[src/rtl/ctr_pkg.sv]
// Shared constants for the cascaded BCD/hex up/down counter.
package ctr_pkg;
    localparam int DIGIT_W = 4;

    localparam logic MODE_HEX = 1'b0;
    localparam logic MODE_BCD = 1'b1;
    localparam logic DIR_DOWN = 1'b0;
    localparam logic DIR_UP   = 1'b1;

    localparam logic [DIGIT_W-1:0] BCD_MAX = 4'h9;
    localparam logic [DIGIT_W-1:0] HEX_MAX = 4'hF;
endpackage

[src/rtl/ctr_digit.sv]
// One 4-bit counter digit: loadable, steps up/down within 0..MAX of the current mode.
module ctr_digit
    import ctr_pkg::*;
(
    input  logic               clk,
    input  logic               reset,
    input  logic               step_i,
    input  logic               updown_i,
    input  logic               mode_i,
    input  logic               load_i,
    input  logic [DIGIT_W-1:0] load_dig_i,
    output logic [DIGIT_W-1:0] dig_o,
    output logic               at_max_o,
    output logic               at_zero_o
);
    logic [DIGIT_W-1:0] dig_q, dig_d, max_v, step_v, load_v;
    logic               oor;

    assign max_v = (mode_i == MODE_BCD) ? BCD_MAX : HEX_MAX;
    // A digit above 9 in BCD mode (left over from hex) behaves as terminal.
    assign oor       = dig_q > max_v;
    assign at_max_o  = dig_q >= max_v;
    assign at_zero_o = dig_q == '0;
    assign dig_o     = dig_q;

    assign load_v = ((mode_i == MODE_BCD) && (load_dig_i > BCD_MAX)) ? BCD_MAX : load_dig_i;

    always_comb begin
        step_v = dig_q;
        if (updown_i == DIR_UP)
            step_v = at_max_o ? '0 : dig_q + 4'd1;
        else
            step_v = (at_zero_o || oor) ? max_v : dig_q - 4'd1;
    end

    always_comb begin
        dig_d = dig_q;
        if (load_i)
            dig_d = load_v;
        else if (step_i)
            dig_d = step_v;
    end

    always_ff @(posedge clk or posedge reset) begin
        if (reset) dig_q <= '0;
        else       dig_q <= dig_d;
    end
endmodule

[src/rtl/bcd_hex_ud_counter_n.sv]
// DIGITS cascaded BCD/hex digits forming one loadable up/down counter with wrap or saturate.
module bcd_hex_ud_counter_n
    import ctr_pkg::*;
#(
    parameter int DIGITS   = 4,
    parameter int SATURATE = 0
) (
    input  logic                    clk,
    input  logic                    reset,
    input  logic                    enable,
    input  logic                    updown,
    input  logic                    mode,
    input  logic                    load,
    input  logic [4*DIGITS-1:0]     load_value,
    output logic [4*DIGITS-1:0]     count_out,
    output logic                    done,
    output logic                    wrap
);
    logic [DIGITS-1:0] at_max, at_zero, step;
    logic [DIGITS:0]   chain;
    logic              tc, adv, wrap_d, wrap_q;

    assign tc   = (updown == DIR_UP) ? &at_max : &at_zero;
    assign done = tc;
    assign adv  = enable && !load && !((SATURATE != 0) && tc);

    // chain[i] is high when every digit below i sits at its terminal for the direction.
    assign chain[0] = 1'b1;

    for (genvar i = 0; i < DIGITS; i++) begin : g_dig
        assign chain[i+1] = chain[i] && ((updown == DIR_UP) ? at_max[i] : at_zero[i]);
        assign step[i]    = adv && chain[i];

        ctr_digit u_dig (
            .clk        (clk),
            .reset      (reset),
            .step_i     (step[i]),
            .updown_i   (updown),
            .mode_i     (mode),
            .load_i     (load),
            .load_dig_i (load_value[DIGIT_W*i +: DIGIT_W]),
            .dig_o      (count_out[DIGIT_W*i +: DIGIT_W]),
            .at_max_o   (at_max[i]),
            .at_zero_o  (at_zero[i])
        );
    end

    assign wrap_d = enable && !load && tc && (SATURATE == 0);
    assign wrap   = wrap_q;

    always_ff @(posedge clk or posedge reset) begin
        if (reset) wrap_q <= 1'b0;
        else       wrap_q <= wrap_d;
    end
endmodule
[config.mk]
export PLATFORM = ihp-sg13g2
export DESIGN_NAME = bcd_hex_ud_counter_n
export DESIGN_NICKNAME = d
export VERILOG_FILES = /design/src/rtl/ctr_pkg.sv /design/src/rtl/ctr_digit.sv /design/src/rtl/bcd_hex_ud_counter_n.sv
export SDC_FILE = /design/constraint.sdc
export NUM_CORES = 1
export LEC_CHECK = 0
export ABC_AREA = 0
export BUFFER_PORTS_ARGS = -buffer_cell sg13g2_buf_4
export CAP_MARGIN = 20
export CORE_UTILIZATION = 40
export DETAILED_ROUTE_END_ITERATION = 10
export GPL_ROUTABILITY_DRIVEN = 1
export GPL_TIMING_DRIVEN = 0
export SLEW_MARGIN = 40
export SYNTH_ARGS = -nofsm -noshare
export SYNTH_HDL_FRONTEND = slang
export SYNTH_SLANG_ARGS = --single-unit
export TNS_END_PERCENT = 5
[constraint.sdc]
create_clock -name clk -period 1.4 [get_ports clk]
set_input_delay 0.28 -clock clk [delete_from_list [all_inputs] [get_ports clk]]
set_output_delay 0.28 -clock clk [all_outputs]
set_load 0.02 [all_outputs]
==> summary by stage, run 1 <==
Power and ir drop
IR analysis of the VDD net gives a maximum drop of 0.00590 V. For this design the static power due to leakage is 238 nW. In this run the power density over the cells is 431 mW/mm².

STA
Setup repair after global routing could not meet its margin everywhere. The max-fanout violation count came to 0. Across all hold checks on the routed design, the worst slack comes to 0.248 ns. The post-route fraction of the period consumed by the critical path is 1.06.

The final hold violation count came to 0. At the pin with the least slew margin, the transition time is 0.277 ns. For the finished layout, the period the worst path requires is 1.49 ns.

In this run the tightest slew margin relative to its limit is 0.889. Across all setup checks in the final design, the least slack found is -0.0907 ns. The maximum clock rate is 671 MHz. The count of final max-slew check failures came to 0. The post-route clock skew is 0.00963 ns. The number of setup violations in the final report is 6.

Setup total negative slack on the finished layout was measured at -0.279 ns.

Critical path
The family with the most delay on the worst path is buffers and inverters. STA classifies the critical path endpoint as an output pin. Walking the worst path, the cells encountered are buf_2, buf_4, nor3_2, nand4_1, o21ai_1, buf_4. The critical path startpoint category is a flop. The number of buffers and inverters on the critical path is 3. Data on the critical path is required at its endpoint by 1.12 ns. The master of the slowest instance on the critical path is sg13g2_dfrbpq_1. The worst stage delay on the critical path is 0.20 ns. The setup path with the least slack is of type flop to output pin. By instance count, the cell type seen most on the critical path is sg13g2_buf_4.

The worst-path maximum fanout is 8. At the worst endpoint, the arrival time is 1.21 ns.

Route
The routed layout has 2203 vias. After detailed routing, the number of vias per cell comes to 6.19. The first detailed-routing pass took 4 iterations. The routed design has 9020 µm of wire.

After the first detailed-routing iteration, the DRC count stood at 203. The final routed wire length divided by cell count is 25.3 µm. In the detailed route, the total length drawn on Metal3 is 3870 µm. After detailed routing, the Metal4 layer carries 618 µm of wire. In the final routing, the length of wire on Metal2 measures 4460 µm. After detailed routing, the number of remaining DRC violations is 0.

The detail route stage leaves a number of antenna-violating nets equal to 0.

Logic synthesis
The mapped netlist covers 0.00329 mm². The synthesized net count is 283. The most common cell in the synthesized netlist is sg13g2_o21ai_1. The share of the Yosys chip area taken by registers is 0.253. The number of flip-flops and latches in the synthesized netlist is 17. The top cell type's share of synthesized area is 0.253. The number of library cell types mapped by synthesis is 32.

The number of standard cells after synthesis is 261. For this run, the number of Yosys warnings is 1. The leading area contributor after synthesis is sg13g2_dfrbpq_1.

The main flop type after synthesis is sg13g2_dfrbpq_1. After synthesis, the most frequently instantiated cells are sg13g2_o21ai_1, sg13g2_nand3_1, sg13g2_a21oi_1, sg13g2_nor2_1. The average instance in the mapped netlist occupies 12.6 µm².

After synthesis, the cell types taking the most area are sg13g2_dfrbpq_1, sg13g2_o21ai_1, sg13g2_mux2_1.

CTS
The number of levels the H-tree was split into is 2. Clock tree synthesis found a total of 17 sinks. The number of CTS-inserted buffers is 5. TritonCTS built the clock tree. The root cell of the clock tree is sg13g2_buf_4. The clock network latency to the later pin of the worst-skew pair is 0.20 ns. The maximum clock path buffer count is 2. The clock transition time at the flip-flop clock pins of the worst setup and hold paths is 0.05 ns.

Floorplan
Measured along the y axis, the die boundary spans 126 µm. The die covers 0.0158 mm². The initial utilization of the core area, before any placement, comes to 0.420. The tap cell count is 0. The core footprint is 0.00785 mm².

The top-level I/O count is 40. The cell row count is 23. The width of the die is 126 µm.

Placement
The setup slack after placement is -0.371 ns. The area after detailed placement is 0.00402 mm². The count of buffers added on input and output ports is 38.

The total instance count after detailed placement is 323. The placer's final routability congestion estimate is 0.487. Detailed placement ended at an HPWL of 6640 µm.

Finish
The finished cells cover 0.00453 mm². The finished layout holds 356 standard cells, fillers aside. The final-stage net count is 377.

Of the cells placed in the final design, the portion with a size suffix greater than 1 is 0.242. The number of antenna diodes in the final layout is 0. The layout-stage area growth over the synthesis result is 37.4%.

GRT
The first global-routing pass estimated 13900 µm of wire. The pin count of the biggest net entering global routing is 9. The initial antenna violation count came to 0. Across every metal layer, demand over resource in global routing totals 0.0777. The number of global-route vias before repair is 2221.

After global routing the overflow that remains totals 0.

Status
The final reports fail on setup timing. The run finished, with violations left.

Hold path
The worst hold-check path type is input pin to flop.

Run
The tool flagged a number of max-cap violations equal to 0.
==> tightest hold or removal path, cell delays in order <==
cell and delay [ns]:
sg13g2_buf_4 0.06, sg13g2_nand2_1 0.04, sg13g2_o21ai_1 0.04
==> area by class of cell <==
cell class,count,area (µm²)
inverters,15,87.1
fillers,458,3320
plain buffers,18,201
repair buffers,90,1120
clock buffers,5,72.6
multi-input cells,208,2180
clock inverters,3,16.3
flip-flops and latches,17,847
==> logic make-up after synthesis <==
family                    count (synthesis)  synth area share
AOI/OAI and AO/OA                        73             0.223
xor gates and xnor gates                 12            0.0529
buffers and inverters                    36            0.0936
DFF                                      17             0.253
muxes                                    14            0.0771
and+or+nand+nor                         109             0.301
==> routing by layer <==
layer	part of all wire	GRT usage	vias to the layer above
Metal2	0.49	0.193	984
Metal3	0.43	0.122	86
Metal5	0.0074	0	-
Metal1	-	-	1127
Metal4	0.069	0.00483	6
==> power by group <==
part / internal, W / total [W] / switching, W
clock network: 0.000138 / 0.000274 / 0.000135
logic: 0.000459 / 0.000870 / 0.000411
registers: 0.000746 / 0.000807 / 0.0000613
==> layout by cell type (no fill, tap or decap), types with 2 or more instances in the layout <==
master / netlist / final
sg13g2_o21ai_1: 37 / 37
sg13g2_buf_8: 4 / 11
sg13g2_buf_4: 0 / 47
sg13g2_inv_1: 14 / 17
sg13g2_nand3_1: 20 / 20
sg13g2_nor3_1: 10 / 10
sg13g2_a22oi_1: 4 / 4
sg13g2_dfrbpq_2: 0 / 8
sg13g2_xnor2_1: 8 / 8
sg13g2_and3_1: 5 / 5
sg13g2_nand3b_1: 2 / 2
sg13g2_nand4_1: 5 / 5
sg13g2_nor2b_1: 8 / 8
sg13g2_or3_1: 2 / 2
sg13g2_buf_2: 4 / 10
sg13g2_a21o_1: 6 / 6
sg13g2_nor2_1: 18 / 17
sg13g2_buf_1: 13 / 44
sg13g2_nand2_2: 2 / 2
sg13g2_dfrbpq_1: 17 / 9
sg13g2_nand2_1: 17 / 17
sg13g2_nor2_2: 1 / 2
sg13g2_a221oi_1: 8 / 8
sg13g2_nand2b_1: 6 / 6
sg13g2_xor2_1: 4 / 4
sg13g2_a21oi_1: 18 / 18
sg13g2_and2_1: 3 / 3
sg13g2_mux2_1: 14 / 14
sg13g2_nor4_2: 0 / 2
sg13g2_or2_1: 5 / 5
==> final timing paths <==
check,slack (ns),depth (start not counted),end,start
min in group asynchronous,0.38,2,g_dig[3].u_dig.dig_o[3]$_DFFE_PP0P_,reset
min reg2reg,0.36,1,g_dig[2].u_dig.dig_o[2]$_DFFE_PP0P_,g_dig[2].u_dig.dig_o[2]$_DFFE_PP0P_
max reg2reg,-0.07,8,g_dig[3].u_dig.dig_o[2]$_DFFE_PP0P_,g_dig[1].u_dig.dig_o[1]$_DFFE_PP0P_
max in group asynchronous,0.37,4,g_dig[1].u_dig.dig_o[2]$_DFFE_PP0P_,reset
max,-0.09,6,done,g_dig[0].u_dig.dig_o[3]$_DFFE_PP0P_
min,0.25,3,g_dig[0].u_dig.dig_o[3]$_DFFE_PP0P_,load_value[3]
==> repair_timing <==
action | 4_1_cts | 5_1_grt
cloned | 0 | 0
pin swaps | 13 | 13
resized for setup | 32 | 18
hold buffers | 0 | 0
setup buffers | 15 | 14
endpoints found under the setup margin | 10 | 12
==> sequential cells by signal (all words and copies together) (netlist names) <==
signal / cells
g_dig.u_dig.dig_o: 16
wrap: 1
==> per-stage QoR <==
stage,total power (W),util
2_1_floorplan,0.00128,-
3_3_place_gp,0.00150,0.491
3_5_place_dp,0.00153,0.513
4_1_cts,0.00190,0.554
5_1_grt,0.00205,0.577
6_report,0.00195,0.577
No activity file was read; power rests on OpenSTA's default activity.
==> run 2, diff against run 1 <==
==> constraint.sdc (replaced) <==
create_clock -name clk -period 1.4 [get_ports clk]
set_input_delay 0.28 -clock clk [delete_from_list [all_inputs] [get_ports clk]]
set_output_delay 0.28 -clock clk [all_outputs]
set_load 0.01 [all_outputs]
==> run 2 against run 1 <==
Compared with the run above:
- wire length up 1.3%
- largest power group unchanged
- clock power increased by 2%
- fmax is 1.9% higher
- core utilization rose by 1.3 points
- largest cell class unchanged
- highest routed layer unchanged
- cell area rose by 2.2%
- critical endpoint is now g_dig[3].u_dig.dig_o[2]$_DFFE_PP0P_
- sequential power rose by 1%
- final cell count shrank 1.4%
- first-iteration DRC count rose by 11%
- sequential share of layout area shrank 0.29 points
- worst hold slack improved by 0.0076 ns
- the run still ends with setup timing unresolved
==> summary by stage, run 2 (synthesis results as in run 1) <==
Finish
The fraction of layout instances using a drive strength above 1 is 0.271 (+0.0291). The flip-flop count of the largest register after layout was 16 (unchanged). The leading cell type in the layout, fill and taps excluded is sg13g2_buf_4.

The final-stage net count is 372 (-1.3%). In the layout the commonest cells are sg13g2_buf_4, sg13g2_buf_1, sg13g2_o21ai_1, sg13g2_nand3_1. The area of all sequential standard cells is 853 µm² (+0.64%). The layout-stage area growth over the synthesis result is 40.4%. The layout filler cell count was 439 (-4.1%). The area taken by multi-input logic gates was 0.00220 mm² (+0.75%).

The diode insertion count for antenna repair is 0 (unchanged).

STA
The post-route clock skew was 0.00779 ns (-0.00184 ns). The slack of the critical path is -0.0630 ns (+0.0277 ns). The max-slew headroom at the worst pin came to 0.899 (+0.00968). Setup repair after global routing could not meet its margin everywhere. The transition time at the pin with the least slew margin is 0.253 ns (-0.0243 ns). The max-fanout violation count is 0 (unchanged). The count of final max-slew check failures is 0 (unchanged).

The number of setup violations in the final report is 6 (unchanged). The final critical delay including setup and external delays is 1.46 ns (-0.0277 ns). The post-route fraction of the period consumed by the critical path came to 1.04 (-0.0198). The final hold violation count is 0 (unchanged). The maximum clock rate is 684 MHz (+1.9%).

The final setup TNS came to -0.320 ns (-0.0414 ns).

Status
The checks that failed: setup timing. The run finished, with violations left.

Floorplan
The effective utilization at floorplan is 0.420 (unchanged). The top-level I/O count is 40 (unchanged). The tap cell count was 0 (unchanged). The width of the die is 126 µm (unchanged).

The core footprint is 0.00785 mm² (unchanged). The die boundary height is 126 µm (unchanged). The die area is 0.0158 mm² (unchanged). The cell row count came to 23 (unchanged).

CTS
The maximum clock path buffer count is 2 (unchanged). The clock network latency to the later pin of the worst-skew pair is 0.20 ns (about the same). The clock transition time at the flip-flop clock pins of the worst setup and hold paths is 0.05 ns (about the same).

The number of CTS-inserted buffers is 5 (unchanged). TritonCTS built the clock tree. The number of clock sinks came to 17 (unchanged). The root cell of the clock tree is sg13g2_buf_4. The number of levels the H-tree was split into is 2 (unchanged).

Route
The detailed-router iteration count before antenna repair is 4 (unchanged). The count of nets left with antenna violations after detail routing was 0 (unchanged). The starting DRC count in detailed routing was 226 (+11%).

The via total after detailed routing came to 2264 (+2.8%). The vias per cell came to 6.45 (+4.2%). The number of remaining DRC errors is 0 (unchanged). The routed wire length is 9130 µm (+1.3%).

The final routed wire length divided by cell count is 26.0 µm (+2.7%).

Power and ir drop
The total power divided by cell area was 426 mW/mm² (-1.2%). The leakage power figure is 238 nW (about the same). The peak supply drop is 0.00460 V (-22%).

Critical path
In this run the worst setup path terminates at g_dig[3].u_dig.dig_o[2]$_DFFE_PP0P_. The slack of the worst reg-to-reg path came to -0.06 ns (about the same). In this run the critical register-to-register path is launched from g_dig[1].u_dig.dig_o[1]$_DFFE_PP0P_. The launch point of the worst path is g_dig[1].u_dig.dig_o[1]$_DFFE_PP0P_. The worst reg-to-reg path cell count is 9 (+1). The setup path with the least slack is of type flop to flop.

The signal arrival time at the worst endpoint is 1.55 ns (+0.34 ns). The capturing point of the worst reg2reg path is g_dig[3].u_dig.dig_o[2]$_DFFE_PP0P_. The worst setup path is captured at a flop. The worst-path maximum fanout is 8 (unchanged). The critical path data required time is 1.49 ns (+0.37 ns). The critical path startpoint category is a flop.

Placement
The HPWL reported at the end of detailed placement came to 6760 µm (+1.8%). The placer's final routability congestion estimate is 0.486 (-0.16%). The setup slack after placement was -0.381 ns (-0.0100 ns). The number of buffers added on ports is 38 (unchanged).

GRT
The remaining global-route overflow is 0 (unchanged). The overall global routing resource usage is 0.0812 (+0.00344). The pin count of the biggest net entering global routing is 9 (unchanged).

The initial antenna violation count is 0 (unchanged). The first-pass GRT wire length is 14500 µm (+4.5%). The number of global-route vias before repair is 2271 (+2.3%).

Run
The number of maximum-capacitance constraint violations is 0 (unchanged).

Hold path
The path class of the tightest hold or removal check is input pin to flop.
-- run 2: cell count changes in the layout (fill, tap and decap cells not counted), sizes merged --
cell / delta
buf: -5
-- run 2: power breakdown --
group / internal [W] / switching [W]
clock network: 0.000138 / 0.000141
registers: 0.000750 / 0.0000659
logic: 0.000486 / 0.000389
total: 0.00137 / 0.000595
-- run 2: area by class of cell --
| type | count | area share |
|---|---|---|
| multi-input cells | 208 | 0.475 |
| clock buffers | 5 | 0.0157 |
| inverters | 15 | 0.0188 |
| flip-flops and latches | 17 | 0.184 |
| clock inverters | 3 | 0.00353 |
| repair buffers | 87 | 0.260 |
| plain buffers | 16 | 0.0435 |
-- run 2: layer usage --
layer / routed length, µm / vias to the layer above / GRT usage
Metal3: 3950 / 116 / 0.125
Metal5: 12 / - / 0
Metal4: 703 / 4 / 0.00694
Metal2: 4460 / 1031 / 0.204
Metal1: - / 1113 / -
-- run 2: what timing repair did --
action	4_1_cts	5_1_grt
cloned	0	0
pin swaps	16	9
gates resized for setup	56	12
setup buffers	22	3
hold buffers	0	0
endpoints found under the hold margin	0	0
endpoints found under the setup margin	10	13
-- run 2: worst min path at each step --
| stage | from | end | depth (start not counted) |
|---|---|---|---|
| floorplan | load_value[3] | g_dig[0].u_dig.dig_o[3]$_DFFE_PP0P_ | 2 |
| detailed placement | g_dig[3].u_dig.dig_o[1]$_DFFE_PP0P_ | g_dig[3].u_dig.dig_o[1]$_DFFE_PP0P_ | 2 |
| global route | load_value[2] | g_dig[0].u_dig.dig_o[2]$_DFFE_PP0P_ | 3 |
| global placement | g_dig[3].u_dig.dig_o[3]$_DFFE_PP0P_ | g_dig[3].u_dig.dig_o[3]$_DFFE_PP0P_ | 2 |
| finish | load_value[2] | g_dig[0].u_dig.dig_o[2]$_DFFE_PP0P_ | 3 |
| CTS | load_value[2] | g_dig[0].u_dig.dig_o[2]$_DFFE_PP0P_ | 3 |
-- run 2: metrics by stage --
step | utilization | total power [W] | instances | hold slack, ns | instance area (µm²)
2_1_floorplan | - | 0.00125 | 261 | 0.379 | 3290
3_3_place_gp | 0.490 | 0.00147 | 299 | 0.415 | 3850
3_5_place_dp | 0.512 | 0.00151 | 323 | 0.390 | 4020
4_1_cts | 0.579 | 0.00194 | 349 | 0.244 | 4540
5_1_grt | 0.590 | 0.00209 | 351 | 0.241 | 4630
6_report | 0.590 | 0.00197 | 351 | 0.255 | 4630
-- run 2: worst max-delay path, stage by stage, from the launching register on --
cell and delay [ns]:
sg13g2_dfrbpq_2 0.21, sg13g2_buf_8 0.08, sg13g2_buf_8 0.08, sg13g2_nand2_2 0.06
sg13g2_a221oi_1 0.22, sg13g2_nand2_2 0.12, sg13g2_a221oi_1 0.19, sg13g2_buf_2 0.15
sg13g2_mux2_1 0.16, sg13g2_or2_1 0.10
